===== src/rtl/hazard_pkg.sv =====
// Shared types and constants for the hazard scoreboard: entry attributes,
// forward-select encoding and stage indices.
package hazard_pkg;

    typedef struct packed {
        logic valid;
        logic we;
        logic is_load;
    } ent_flags_t;

    localparam int FWD_RF = 0;

    localparam int STG_EX  = 0;
    localparam int STG_MEM = 1;
    localparam int STG_WB  = 2;

    function automatic int sel_width(input int depth);
        return $clog2(depth + 1);
    endfunction

endpackage


===== src/rtl/fwd_port_match.sv =====
// Priority search for one decode operand over the tracked stages; the youngest
// (lowest index) matching writer wins.
module fwd_port_match #(
    parameter int AW    = 5,
    parameter int DEPTH = 3,
    parameter int SELW  = 2,
    parameter int IW    = 2
) (
    input  logic                      used,
    input  logic [AW-1:0]             addr,
    input  logic [DEPTH-1:0]          ent_wr,
    input  logic [DEPTH-1:0]          ent_is_load,
    input  logic [DEPTH-1:0][AW-1:0]  ent_rd,
    output logic [SELW-1:0]           sel,
    output logic                      hit_is_load,
    output logic [IW-1:0]             hit_idx
);

    // Scan oldest to youngest so the youngest match is the last assignment.
    always_comb begin
        sel         = '0;
        hit_is_load = 1'b0;
        hit_idx     = '0;
        for (int i = DEPTH - 1; i >= 0; i--) begin
            if (used && (addr != '0) && ent_wr[i] && (ent_rd[i] == addr)) begin
                sel         = SELW'(i + 1);
                hit_is_load = ent_is_load[i];
                hit_idx     = IW'(i);
            end
        end
    end

endmodule


===== src/rtl/hazard_scoreboard.sv =====
// Tracks in-flight destinations after decode, picks a bypass source per operand,
// raises load-use stalls and keeps saturating perf counters.
module hazard_scoreboard
    import hazard_pkg::*;
#(
    parameter int XLEN       = 32,
    parameter int NREG       = 32,
    parameter int DEPTH      = 3,
    parameter int NPORTS     = 2,
    parameter int LOAD_READY = 1,
    parameter int CNTW       = 32,
    localparam int AW   = $clog2(NREG),
    localparam int SELW = sel_width(DEPTH),
    localparam int IW   = (DEPTH > 1) ? $clog2(DEPTH) : 1
) (
    input  logic                     clk,
    input  logic                     reset,
    input  logic                     issue_valid,
    input  logic                     issue_we,
    input  logic                     issue_is_load,
    input  logic [AW-1:0]            issue_rd,
    input  logic                     flush,
    input  logic [NPORTS*AW-1:0]     rs_addr,
    input  logic [NPORTS-1:0]        rs_used,
    input  logic [NPORTS*XLEN-1:0]   rf_data,
    input  logic [DEPTH*XLEN-1:0]    stage_data,
    output logic [NPORTS*XLEN-1:0]   operand,
    output logic [NPORTS*SELW-1:0]   fwd_sel,
    output logic                     stall,
    output logic [CNTW-1:0]          stall_cycles,
    output logic [CNTW-1:0]          fwd_events
);

    ent_flags_t [DEPTH-1:0]          ents;
    logic [DEPTH-1:0][AW-1:0]        rd_pipe;
    logic [DEPTH-1:0]                ent_wr;
    logic [DEPTH-1:0]                ent_ld;

    logic [NPORTS-1:0][AW-1:0]       rs_arr;
    logic [NPORTS-1:0][XLEN-1:0]     rf_arr;
    logic [DEPTH-1:0][XLEN-1:0]      stage_arr;
    logic [NPORTS-1:0][XLEN-1:0]     op;
    logic [NPORTS-1:0][SELW-1:0]     sel;
    logic [NPORTS-1:0][IW-1:0]       hit_idx;
    logic [NPORTS-1:0]               hit_ld;
    logic [NPORTS-1:0]               hazard;
    logic [NPORTS-1:0]               fwd_hit;
    logic                            fwd_count;

    assign rs_arr    = rs_addr;
    assign rf_arr    = rf_data;
    assign stage_arr = stage_data;

    always_comb begin
        for (int i = 0; i < DEPTH; i++) begin
            ent_wr[i] = ents[i].valid & ents[i].we;
            ent_ld[i] = ents[i].is_load;
        end
    end

    for (genvar p = 0; p < NPORTS; p++) begin : g_port
        fwd_port_match #(
            .AW    (AW),
            .DEPTH (DEPTH),
            .SELW  (SELW),
            .IW    (IW)
        ) u_match (
            .used        (rs_used[p]),
            .addr        (rs_arr[p]),
            .ent_wr      (ent_wr),
            .ent_is_load (ent_ld),
            .ent_rd      (rd_pipe),
            .sel         (sel[p]),
            .hit_is_load (hit_ld[p]),
            .hit_idx     (hit_idx[p])
        );

        assign fwd_hit[p] = (sel[p] != SELW'(FWD_RF));
        // Load data only exists from LOAD_READY onward; earlier hits must wait.
        assign hazard[p]  = fwd_hit[p] & hit_ld[p] & (int'(hit_idx[p]) < LOAD_READY);
        assign op[p]      = fwd_hit[p] ? stage_arr[hit_idx[p]] : rf_arr[p];
    end

    assign operand   = op;
    assign fwd_sel   = sel;
    assign stall     = (|hazard) & issue_valid & ~flush;
    assign fwd_count = (|fwd_hit) & ~stall & ~flush & issue_valid;

    always_ff @(posedge clk) begin
        if (reset) begin
            ents         <= '0;
            rd_pipe      <= '0;
            stall_cycles <= '0;
            fwd_events   <= '0;
        end else begin
            for (int i = DEPTH - 1; i > 0; i--) begin
                ents[i]    <= ents[i-1];
                rd_pipe[i] <= rd_pipe[i-1];
            end
            ents[0].valid   <= issue_valid & ~flush & ~stall;
            ents[0].we      <= issue_we;
            ents[0].is_load <= issue_is_load;
            rd_pipe[0]      <= issue_rd;
            if (stall && !(&stall_cycles))
                stall_cycles <= stall_cycles + 1'b1;
            if (fwd_count && !(&fwd_events))
                fwd_events <= fwd_events + 1'b1;
        end
    end

endmodule

===== config.mk =====
export PLATFORM = asap7
export DESIGN_NAME = hazard_scoreboard
export DESIGN_NICKNAME = d
export VERILOG_FILES = /design/src/rtl/hazard_pkg.sv /design/src/rtl/fwd_port_match.sv /design/src/rtl/hazard_scoreboard.sv
export SDC_FILE = /design/constraint.sdc
export NUM_CORES = 1
export LEC_CHECK = 0
export ABC_AREA = 1
export BUFFER_PORTS_ARGS = -buffer_cell BUFx2_ASAP7_75t_R
export CAP_MARGIN = 20
export CORE_UTILIZATION = 59
export CORNER = BC
export CTS_CLUSTER_SIZE = 10
export DETAILED_ROUTE_END_ITERATION = 12
export GPL_ROUTABILITY_DRIVEN = 1
export PLACE_DENSITY = 0.95
export SYNTH_ARGS = -nofsm -noshare
export SYNTH_HDL_FRONTEND = slang
export SYNTH_SLANG_ARGS = --single-unit
export TNS_END_PERCENT = 20

===== constraint.sdc =====
# times in ps, capacitances in fF
create_clock -name clk -period 1114 [get_ports clk]
set_input_delay 278.5 -clock clk [delete_from_list [all_inputs] [get_ports clk]]
set_output_delay 278.5 -clock clk [all_outputs]
set_load 1 [all_outputs]

# [Word-level counts from Yosys, hierarchy flattened]
# Index checks and enable logic that the tools add are counted.
# W data, S select, Z words.
[totals] register_bits=88 input_bits=183 elab_cells=92
[op_classes] n_addsub=2 magnitude_cmp=4 eq_ne=6 muxes=24 n_bitwise=16 n_reduce_logical=26
[op_table] operator="$bmux W32 S2" count=2
[op_table] operator="$mux W32" count=4
[op_table] operator="$add A32 B1 Y32 const B" count=2
[op_table] operator="$reduce_and A32 Y1" count=2
[op_table] operator="$eq A5 B5 Y1" count=6
[op_table] operator="$mux W2" count=12
[op_table] operator="$logic_and A1 B1 Y1" count=16
[op_table] operator="$and A1 B1 Y1" count=14
[op_table] operator="$reduce_bool A5 Y1" count=2
[op_table] operator="$lt A2 B3 Y1 const B" count=2
[op_table] operator="$mux W1" count=6
[op_table] operator="$lt A2 B1 Y1 const B" count=2
[op_table] operator="$reduce_bool A2 Y1" count=2
[op_table] operator="$reduce_or A2 Y1" count=2
[op_table] operator="$logic_not A1 Y1" count=2
[op_table] operator="$not A1 Y1" count=2

# [Logic depth before layout (Yosys ltp)]
# Gate-level depths: netlist of run 1.
[depth] depth_word=18 depth_mapped=13

# [Modules after synthesis]
# From an unflattened synthesis of run 1, not the netlist that was laid out.
[unflattened] hier_cells=1286 hier_area_um2=134.151
[modules_own_cells] mod="hazard_scoreboard" instances=1 cells_per_inst=1168 area_per_inst_um2=119.308 seq_area_each_um2=25.661
[modules_own_cells] mod="fwd_port_match" instances=2 cells_per_inst=59 area_per_inst_um2=7.421 seq_area_each_um2=0.000

# [Worst setup path before layout of run 1]
# Ideal clock, no wire load.
[synth_path] kind="in2out" from="in rs_addr[0]" to="out operand[21]" arrival_time_ps=496.5 required_ps=835.5 path_slack_ps=339.0 stages=11 path_cell_list="BUFx3 XOR2x2 AND3x1 NAND2x1 INVx1 NOR2x1 NAND2x1 BUFx2 OAI21x1 OAI21x1 OAI21x1"
[synth_via] elab_chain_cells=10 elab_cells_between_ends=21
[synth_lines] item="from (decl)" line_no="hazard_scoreboard.sv:23" rtl="input logic [NPORTS*AW-1:0] rs_addr,"
[synth_lines] item="$reduce_bool A5 Y1" line_no="fwd_port_match.sv:25" rtl="if (used && (addr != '0) && ent_wr[i] && (ent_rd[i] == addr)) begin"
[synth_lines] item="$logic_and A1 B1 Y1 (3 in a row)" line_no="fwd_port_match.sv:25"
[synth_lines] item="$mux W2 (3 in a row)" line_no="fwd_port_match.sv:25"
[synth_lines] item="$bmux W32 S2" line_no="hazard_scoreboard.sv:81" rtl="assign op[p] = fwd_hit[p] ? stage_arr[hit_idx[p]] : rf_arr[p];"
[synth_lines] item="$mux W32 (implied by the code)" line_no="hazard_scoreboard.sv:81"
[synth_lines] item="$mux W32 *" line_no="hazard_scoreboard.sv:81"
[synth_lines] item="to (decl)" line_no="hazard_scoreboard.sv:27" rtl="output logic [NPORTS*XLEN-1:0] operand,"
# Every way passes the cells marked *; elsewhere a longest branch is shown, timed or not. The select of a mux whose other input is x is not followed.

# [Final worst setup path of run 1]
[layout_path] from="in rs_addr[5]" to="out operand[52]"
# The elaborated chain is that of the path after synthesis.

==> results of run 1 <==
-- where the power goes --
part | internal [W] | total [W] | switching (W)
clock network | 0.0000379 | 0.0000908 | 0.0000529
logic | 0.0000341 | 0.0000668 | 0.0000326
registers | 0.000116 | 0.000119 | 0.00000210
total | 0.000188 | 0.000276 | 0.0000876
-- cell type report --
| class | instances | area (um^2) |
|---|---|---|
| clock buffer | 10 | 1.36 |
| clock inverter | 6 | 1.46 |
| fill | 1090 | 71.9 |
| inverter | 205 | 9.03 |
| multi-input combinational | 890 | 102 |
| sequential | 86 | 25.1 |
| tap | 114 | 3.32 |
| timing repair buffer | 321 | 24.0 |
-- synthesized netlist by cell type, types with 21 or more instances --
library cell / count
AO21x1: 47
XOR2x2: 56
AND2x2: 39
NAND3x1: 38
AND3x1: 54
DFFHQNx1: 86
OA21x2: 31
NOR2x1: 152
INVx1: 202
OAI21x1: 102
BUFx2: 62
NOR2x2: 21
NAND2x1: 121
AOI211x1: 57
AOI21x1: 85
AOI22x1: 25
-- cell families (layout without fill, tap and decap cells) --
group / Yosys count / in the layout / share of synthesized area, %
AO/OA/AOI/OAI: 364 / 364 / 31.8
XOR/XNOR: 64 / 64 / 7.24
buffers and inverters: 281 / 542 / 10.6
flip-flops: 86 / 86 / 17.7
AND/OR/NAND/NOR: 462 / 462 / 32.6
-- per-layer routing --
metal,global-route usage (%),up-vias,routed length (um)
M2,32.3,6418,1220
M7,0,-,0
M4,4.91,188,602
M3,30.9,1042,1850
M6,0,0,0
M1,-,4621,-
M5,4.65,2,188
-- cell usage in the layout (no fill, tap or decap), types with 2 or more instances in the layout --
| master | synthesis | routed |
|---|---|---|
| OA211x2 | 4 | 4 |
| OR4x1 | 7 | 7 |
| NOR2x2 | 21 | 21 |
| AOI211x1 | 57 | 57 |
| AND5x1 | 6 | 6 |
| OAI21x1 | 102 | 102 |
| NOR3x1 | 3 | 3 |
| NOR2x1 | 152 | 152 |
| OR2x2 | 3 | 3 |
| OR5x1 | 2 | 2 |
| AND3x1 | 54 | 54 |
| OAI22x1 | 9 | 9 |
| OA21x2 | 31 | 31 |
| AND4x1 | 9 | 9 |
| BUFx4 | 0 | 9 |
| AND2x2 | 39 | 39 |
| AOI22x1 | 25 | 25 |
| INVx1 | 202 | 201 |
| INVx5 | 0 | 2 |
| NAND3x2 | 4 | 4 |
| AOI21x1 | 85 | 85 |
| BUFx2 | 62 | 315 |
| NAND2x1 | 121 | 121 |
| NAND2x2 | 2 | 2 |
| AO21x1 | 47 | 47 |
| XOR2x2 | 56 | 56 |
| INVx2 | 3 | 4 |
| DFFHQNx1 | 86 | 86 |
| BUFx3 | 8 | 3 |
| CKINVDCx6p67 | 0 | 2 |
| OA22x2 | 3 | 3 |
| BUFx12f | 0 | 2 |
| XNOR2x2 | 8 | 8 |
| NAND3x1 | 38 | 38 |
-- registers in the layout, summed over array words and instances (netlist names) --
register / flops
fwd_events: 32
stall_cycles: 32
rd_pipe: 15
ents: 6
ent_ld: 1
-- through the flow --
stage	area (um^2)	setup slack, ps	power, W	utilization, %	hold slack [ps]
floorplan	142	339	0.000164	-	35.1
detailed placement	162	153	0.000190	68.3	36.1
global placement	162	157	0.000189	68.3	36.3
CTS	165	153	0.000275	69.5	37.1
finish	166	184	0.000276	69.8	37.1
global route	166	175	0.000281	69.8	38.8
-- how the worst max path moves through the flow --
stage                     startpoint  slack, ps           to  cells after the start
after detailed placement  rs_addr[5]        153  operand[52]                     11
after CTS                 rs_addr[5]        153  operand[52]                     11
final                     rs_addr[5]        184  operand[52]                     12
after global routing      rs_addr[5]        175  operand[51]                     12
after global placement    rs_addr[5]        157  operand[60]                     11
after floorplan           rs_addr[0]        339  operand[21]                     11
-- critical path: cells and delay by family --
family	cells	cell delay [ps]
AND/OR/NAND/NOR	5	124
XOR/XNOR	1	32
AO/OA/AOI/OAI	1	9
buffers and inverters	5	185
==> metrics.cfg, run 1 <==
[outcome]
outcome = complete, no violations

[drt]
routed_wl_um = 3860
vias = 12300
dr.pass1.iters = 4
via_per_inst = 7.52
drc = 0
drtIter0Drc = 137
ant_nets = 0
wl_per_cell_um = 2.37

[clock_network]
clk_latency_ps = 52
cts_inserted_buffers = 9
hold_buffers = 0
cts_tree = done
cts_setup_buffers = 0
path_clk_slew_ps = 23
cts.path.max_buffers = 2
cts_sinks = 86
cts_max_level = 3
cts_resized = 0
clockRootBuffer = BUFx4

[final_layout]
fin_cells = 1632
antenna_cells = 0
area_growth_pct = 17.0
layout.nets = 1696
drive_gt1_share_pct = 33.8

[sta]
min_period_ps = 930
fmax_mhz = 1080
fin_skew_ps = 4.80
slew_violations = 0
finalSetupViolations = 0
finalCritPeriodShare_pct = 83.5
slew_headroom_pct = 28.1
rsz0062_at_grt = no
tightest_slew_ps = 230
setup_tns_ps = 0
hold_viol = 0

[die]
ios = 316
die_y_um = 17.5
row_count = 57
die_area_um2 = 306
die_w_um = 17.5
coreArea_um2 = 238
initial_core_util_pct = 59.6

[synthesis]
yosysTopAreaCell = DFFHQNx1
synth-seq-cells = 86
ys_seq_area_share_pct = 17.7
async_flop_share_pct = 0
synth_area_um2 = 142
synth.avg_cell_area_um2 = 0.113
ys_types = 34
postSynthCellCount = 1257
synthTopCellsByArea = DFFHQNx1 18%, NOR2x1 9.4%, OAI21x1 8.4%
synth_top_area_share_pct = 17.7
synth_nets = 1440
synth_warnings = 1
ys.flop_type = DFFHQNx1

[worst_hold_path]
hold_depth = 1
min_from = stall_cycles[22]$_SDFFE_PP0P_
whs_endpoint = stall_cycles[22]$_SDFFE_PP0P_
hold_path.class = reg -> reg

[setup_path]
crit_required_ps = 836
end_kind = output pin
worst_r2r_path_depth = 11
start_kind = input port
cp_max_fo = 36
critPathMaxStageDelay_ps = 85
timing.rr.start = rd_pipe[0]$_SDFF_PP0_
crit_slowest_cell = NAND3x1
worstPathCellList = BUFx2 -> XOR2x2 -> NAND2x1 -> NOR2x1 -> NAND3x1 -> BUFx3 -> NAND3x1 -> INVx1 -> BUFx12f -> NAND2x1 -> OAI21x1 -> BUFx2
arrival_ps = 652
path_class = in -> out
r2r_slack_ps = 635
regToRegEndpoint = fwd_events[1]$_SDFFE_PP0P_

[job]
cap_violations = 0

[power_and_ir_drop]
leakage_nw = 102
p_per_area_nw_per_um2 = 1670
vdd_drop_max_mv = 0.860

[global_route]
grt_pass1_wl_um = 5920
grt_pass1_vias = 11700
track_usage_pct = 15.0
grt_overflow = 0
grt_max_degree = 63

[placement]
place_congestion = 0.597
post-place-cells = 1613
port_buffers = 315
dpl.hpwl_um = 2950

(Power assumes the default switching activity.)
==> inputs of run 2 (changes only) <==
--- a/config.mk
+++ b/config.mk
@@ -8,12 +8,12 @@
 export ABC_AREA = 1
 export BUFFER_PORTS_ARGS = -buffer_cell BUFx2_ASAP7_75t_R
 export CAP_MARGIN = 20
-export CORE_UTILIZATION = 59
+export CORE_UTILIZATION = 55
 export CORNER = BC
 export CTS_CLUSTER_SIZE = 10
 export DETAILED_ROUTE_END_ITERATION = 12
 export GPL_ROUTABILITY_DRIVEN = 1
-export PLACE_DENSITY = 0.95
+export PLACE_DENSITY = 0.92
 export SYNTH_ARGS = -nofsm -noshare
 export SYNTH_HDL_FRONTEND = slang
 export SYNTH_SLANG_ARGS = --single-unit
==> constraint.sdc (replaced) <==
# times in ps, capacitances in fF
create_clock -name clk -period 930 [get_ports clk]
set_input_delay 232.5 -clock clk [delete_from_list [all_inputs] [get_ports clk]]
set_output_delay 232.5 -clock clk [all_outputs]
set_load 1 [all_outputs]
==> run 2 against run 1 <==
  * Count of clock-buffer cells in the layout fell by 1
  * Cell count rose by 0.43%
  * Die area rose by 6.4%
  * First-iteration DRC count rose by 37%
  * Global-route usage fell by 1.1 points
  * Critical path depth did not move
  * Sequential power rose by 19%
  * Sequential cell count did not move
==> metrics.cfg, run 2 (synthesis gave the netlist of run 1 again) <==
[outcome]
outcome = complete, no violations

[clock_network]
cts.path.max_buffers = 2  ; unchanged
clockRootBuffer = BUFx4
clk_latency_ps = 51  ; about the same
cts_sinks = 86  ; unchanged
path_clk_slew_ps = 23  ; about the same
cts_max_level = 3  ; unchanged
cts_inserted_buffers = 9  ; unchanged
cts_tree = done
cts_setup_buffers = 0  ; unchanged
hold_buffers = 0  ; unchanged
cts_resized = 0  ; unchanged

[setup_path]
cp_top_family = simple AND/OR/NAND/NOR gates
crit_required_ps = 698  ; -138 ps
path_class = in -> out
worst_r2r_path_depth = 12  ; +1
cp_max_fo = 20  ; -44%
startpoint = rs_addr[1]
regToRegEndpoint = fwd_events[2]$_SDFFE_PP0P_
arrival_ps = 561  ; -90 ps
end_kind = output pin
timing.rr.start = rd_pipe[0]$_SDFF_PP0_
r2r_slack_ps = 440  ; -195 ps
crit_slowest_cell = NOR2x1
start_kind = input port
crit_cells = 12  ; unchanged
crit_buf_inv = 3  ; -2
cp_common_cell = AND2x2
critPathMaxStageDelay_ps = 74  ; -10 ps
worstPathCellList = BUFx2 -> NOR2x2 -> AND2x2 -> AOI21x1 -> AND2x2 -> NAND2x1 -> INVx1 -> NOR2x1 -> AND2x2 -> OAI21x1 -> AOI21x1 -> BUFx2
endpoint = operand[4]

[drt]
m4_length_um = 540  ; -10%
dr.pass1.iters = 4  ; unchanged
highest_layer = M6
wl_per_cell_um = 2.32  ; -1.7%
drc = 0  ; unchanged
routed_wl_um = 3810  ; -1.3%
m3_length_um = 1820  ; -1.9%
m2Wirelength_um = 1240  ; +1.6%
drtIter0Drc = 188  ; +37%
via_per_inst = 7.39  ; -1.7%
ant_nets = 0  ; unchanged
vias = 12100  ; -1.3%

[sta]
finalSetupViolations = 0  ; unchanged
setup_tns_ps = 0  ; unchanged
finalCritPeriodShare_pct = 85.3
fmax_mhz = 1260
rsz0062_at_grt = no
tightest_slew_ps = 224  ; -5.79 ps
hold_ws_ps = 37.7  ; +0.595 ps
hold_viol = 0  ; unchanged
slew_violations = 0  ; unchanged
slew_headroom_pct = 29.9  ; +1.8 points
fin_skew_ps = 5.16  ; +0.367 ps
min_period_ps = 794

[placement]
place_congestion = 0.588  ; -1.6%
port_buffers = 315  ; unchanged
dpl.hpwl_um = 2990  ; +1.3%
postPlaceCellArea_um2 = 163  ; +0.40%

[die]
row_count = 59  ; +3.5%
coreArea_um2 = 255  ; +7.1%
initial_core_util_pct = 55.7  ; -4.0 points
die_y_um = 18.1  ; +3.2%
ios = 316  ; unchanged
die_area_um2 = 326  ; +6.4%
die_w_um = 18.1  ; +3.2%

[final_layout]
largestRegisters = fwd_events x32, stall_cycles x32, rd_pipe x15
layout_common_cells = 315 x BUFx2, 201 x INVx1, 152 x NOR2x1
postLayoutCellArea_um2 = 165  ; -0.27%
antenna_cells = 0  ; unchanged
drive_gt1_share_pct = 33.9  ; +0.13 points
mostFrequentLayoutCell = BUFx2
area_growth_pct = 16.7
layout.nets = 1699  ; +0.18%
fill_cells = 1244  ; +14%

[global_route]
grt_overflow = 0  ; unchanged
grt_pass1_vias = 11500  ; -1.5%
grt_max_degree = 63  ; unchanged
grt_pass1_wl_um = 5820  ; -1.7%
track_usage_pct = 13.8  ; -1.1 points

[power_and_ir_drop]
p_per_area_nw_per_um2 = 1910  ; +15%
leakage_nw = 100  ; -1.3%
vdd_drop_max_mv = 0.838  ; -2.6%

[job]
cap_violations = 0  ; unchanged

[worst_hold_path]
hold_path.class = reg -> reg

run 2: cell count changes in the layout (fill, tap and decap cells not counted):
cell	delta
BUFx24	-1
BUFx12f	-2
CKINVDCx6p67	-1
BUFx3	+6
CKINVDCx5p33	+1
INVx5	+1
BUFx10	-1
run 2: area by class of cell:
| type | count | area, um^2 | share of cell area [%] |
|---|---|---|---|
| clock inverter | 7 | 1.53 | 0.926 |
| tap | 118 | 3.44 | 2.08 |
| inverter | 205 | 9.03 | 5.46 |
| timing repair buffer | 324 | 23.8 | 14.4 |
| multi-input combinational | 890 | 102 | 61.5 |
| sequential | 86 | 25.1 | 15.2 |
| clock buffer | 9 | 0.919 | 0.555 |
run 2: where the power goes:
group | switching (W) | leakage, nW | total, W | internal [W]
logic | 0.0000392 | 84.8 | 0.0000801 | 0.0000409
clock network | 0.0000626 | 1.43 | 0.0000944 | 0.0000317
registers | 0.00000256 | 14.1 | 0.000142 | 0.000139
total | 0.000104 | 100 | 0.000317 | 0.000212
run 2: stage by stage:
step / instances / worst slack (ps) / total power [W] / utilization [%]
after floorplan: 1257 / 247 / 0.000197 / -
after global routing: 1639 / 123 / 0.000324 / 64.9
after global placement: 1623 / 143 / 0.000227 / 64.0
after CTS: 1639 / 139 / 0.000316 / 64.9
after detailed placement: 1623 / 139 / 0.000227 / 64.0
final: 1639 / 136 / 0.000317 / 64.9
run 2: per-layer routing:
metal / GRT usage (%) / vias to the layer above
M4: 4.31 / 183
M1: - / 4627
M2: 30.2 / 6335
M5: 4.92 / 4
M6: 0 / 0
M3: 28.0 / 961
M7: 0 / -
run 2: worst min-delay path by stage:
stage / depth (start not counted) / slack (ps) / start / endpoint
after global placement: 1 / 36 / stall_cycles[22]$_SDFFE_PP0P_ / stall_cycles[22]$_SDFFE_PP0P_
after CTS: 1 / 37 / stall_cycles[22]$_SDFFE_PP0P_ / stall_cycles[22]$_SDFFE_PP0P_
after detailed placement: 1 / 36 / stall_cycles[22]$_SDFFE_PP0P_ / stall_cycles[22]$_SDFFE_PP0P_
after floorplan: 1 / 35 / stall_cycles[22]$_SDFFE_PP0P_ / stall_cycles[22]$_SDFFE_PP0P_
after global routing: 1 / 38 / stall_cycles[22]$_SDFFE_PP0P_ / stall_cycles[22]$_SDFFE_PP0P_
final: 1 / 38 / stall_cycles[22]$_SDFFE_PP0P_ / stall_cycles[22]$_SDFFE_PP0P_
==> inputs of run 3 (changes only) <==
--- a/config.mk
+++ b/config.mk
@@ -14,6 +14,7 @@
 export DETAILED_ROUTE_END_ITERATION = 12
 export GPL_ROUTABILITY_DRIVEN = 1
 export PLACE_DENSITY = 0.92
+export REMOVE_ABC_BUFFERS = 1
 export SYNTH_ARGS = -nofsm -noshare
 export SYNTH_HDL_FRONTEND = slang
 export SYNTH_SLANG_ARGS = --single-unit
==> run 3 against run 2 <==
  * Clock skew fell by 1.1 ps
  * Count of clock-buffer cells in the layout rose by 1
  * Fmax rose by 0.46%
  * Critical path type unchanged
  * Sequential share of layout area rose by 0.060 points
  * Register-to-register slack improved by 4 ps
  * Global-route usage fell by 0.35 points
  * Via count fell by 0.53%
  * Final area fell by 0.40%
  * Die area did not move
  * Largest cell class unchanged
  * Highest routed layer unchanged
  * Cell count did not move
  * Combinational power barely moved
  * Critical path depth did not move
==> metrics.cfg, run 3 (synthesis gave the netlist of run 1 again) <==
[setup_path]
crit_required_ps = 698  ; about the same
cp_max_fo = 20  ; unchanged
critPathMaxStageDelay_ps = 72  ; -3 ps
start_kind = input port
end_kind = output pin
path_class = in -> out
worstPathCellList = BUFx2 -> NOR2x2 -> AND2x2 -> AOI21x1 -> AND2x2 -> NAND2x1 -> INVx1 -> NOR2x1 -> AND2x2 -> OAI21x1 -> AOI21x1 -> BUFx2
arrival_ps = 558  ; -4 ps
cp_common_cell = AND2x2
crit_slowest_cell = NOR2x1

[clock_network]
clk_latency_ps = 49  ; -2 ps
cts.path.max_buffers = 2  ; unchanged
cts_sinks = 86  ; unchanged
clockRootBuffer = BUFx4
cts_tree = done
cts_resized = 0  ; unchanged
cts_max_level = 3  ; unchanged
cts_setup_buffers = 0  ; unchanged
path_clk_slew_ps = 23  ; about the same
hold_buffers = 0  ; unchanged
cts_inserted_buffers = 9  ; unchanged

[sta]
rsz0062_at_grt = no
hold_viol = 0  ; unchanged
fin_skew_ps = 4.02  ; -1.14 ps
slew_violations = 0  ; unchanged
worst_slack_ps = 140  ; +3.62 ps
finalCritPeriodShare_pct = 84.9  ; -0.39 points
fmax_mhz = 1270  ; +0.46%
setup_tns_ps = 0  ; unchanged
min_period_ps = 790  ; -3.62 ps
tightest_slew_ps = 229  ; +4.12 ps
finalSetupViolations = 0  ; unchanged
hold_ws_ps = 37.2  ; -0.500 ps
slew_headroom_pct = 28.6  ; -1.3 points

[die]
initial_core_util_pct = 55.7  ; unchanged
die_y_um = 18.1  ; unchanged
ios = 316  ; unchanged
die_w_um = 18.1  ; unchanged
die_area_um2 = 326  ; unchanged
coreArea_um2 = 255  ; unchanged
row_count = 59  ; unchanged

[global_route]
grt_max_degree = 63  ; unchanged
track_usage_pct = 13.5  ; -0.35 points
grt_pass1_vias = 11500  ; -0.17%
grt_pass1_wl_um = 5760  ; -0.98%
grt_overflow = 0  ; unchanged

[drt]
drtIter0Drc = 160  ; -15%
routed_wl_um = 3740  ; -1.9%
via_per_inst = 7.35  ; -0.53%
wl_per_cell_um = 2.28  ; -1.9%
ant_nets = 0  ; unchanged
drc = 0  ; unchanged
dr.pass1.iters = 3  ; -1
vias = 12000  ; -0.53%

[worst_hold_path]
hold_path.class = reg -> reg

[placement]
port_buffers = 315  ; unchanged
postPlaceCellArea_um2 = 163  ; unchanged
dpl.hpwl_um = 3010  ; +0.65%
place_congestion = 0.582  ; -0.87%
dpl_worst_slack_ps = 144  ; +5.60 ps

[power_and_ir_drop]
vdd_drop_max_mv = 1.16  ; +39%
finalPower_w = 0.000314  ; -0.75%
seq_power_share_pct = 45.2  ; +0.3 points
p_per_area_nw_per_um2 = 1910  ; -0.35%
clock_power_share_pct = 29.3  ; -0.5 points
swShare_pct = 31.1  ; -1.9 points
p_int_w = 0.000217  ; +2.1%
leakage_nw = 100  ; about the same
p_comb_share_pct = 25.5  ; +0.2 points
p_switching_w = 0.0000976  ; -6.5%

[final_layout]
regArea_um2 = 25.1  ; unchanged
fill_cells = 1213  ; -2.5%
layout.nets = 1699  ; unchanged
area_growth_pct = 16.2
largestRegisters = fwd_events x32, stall_cycles x32, rd_pipe x15
antenna_cells = 0  ; unchanged
mostFrequentLayoutCell = BUFx2
drive_gt1_share_pct = 33.9  ; unchanged
multiInputGateArea_um2 = 102  ; unchanged
layout_common_cells = 315 x BUFx2, 201 x INVx1, 152 x NOR2x1
postLayoutCellArea_um2 = 165  ; -0.40%

[outcome]
outcome = complete, no violations

[job]
cap_violations = 0  ; unchanged

==> run 3: final cells by class <==
class,instances,area share [%]
tap,118,2.09
clock inverter,6,0.389
sequential,86,15.2
multi-input combinational,890,61.7
inverter,205,5.48
clock buffer,10,0.699
timing repair buffer,324,14.4
==> run 3: routing by layer <==
metal	GRT usage (%)	share of wire (%)	routed length, um
M7	0	0	0
M6	0	0.027	1
M5	3.26	4.1	154
M4	4.85	15	577
M3	29.1	49	1820
M2	28.1	32	1180
==> run 3: worst max-delay path: cells and delay by family <==
| kind | cells | cell delay [ps] |
|---|---|---|
| and+or+nand+nor | 6 | 171 |
| buffers and inverters | 3 | 90 |
| AOI/OAI and AO/OA | 3 | 52 |
==> run 3: through the flow <==
step | util (%) | instances
after global routing | 64.7 | 1639
after global placement | 64.0 | 1623
after floorplan | - | 1181
after detailed placement | 64.0 | 1623
final | 64.7 | 1639
after CTS | 64.7 | 1639
==> run 3: power groups by stage <==
| stage | Clock [W] | Sequential [W] | Combinational [W] |
|---|---|---|---|
| floorplan | 0 | 0.000147 | 0.0000438 |
| global placement | 0 | 0.000148 | 0.0000788 |
| detailed placement | 0 | 0.000148 | 0.0000798 |
| CTS | 0.0000927 | 0.000142 | 0.0000799 |
| global route | 0.0000957 | 0.000142 | 0.0000831 |
| finish | 0.0000920 | 0.000142 | 0.0000801 |
==> run 3: path summary, 6_finish.rpt <==
kind,slack [ps],depth (start not counted),endpoint,start
setup reg to reg,444,12,fwd_events[18]$_SDFFE_PP0P_,rd_pipe[0]$_SDFF_PP0_
setup / recovery,140,12,operand[8],rs_addr[1]
hold reg to reg,37,1,stall_cycles[22]$_SDFFE_PP0P_,stall_cycles[22]$_SDFFE_PP0P_
hold / removal,37,1,stall_cycles[22]$_SDFFE_PP0P_,stall_cycles[22]$_SDFFE_PP0P_
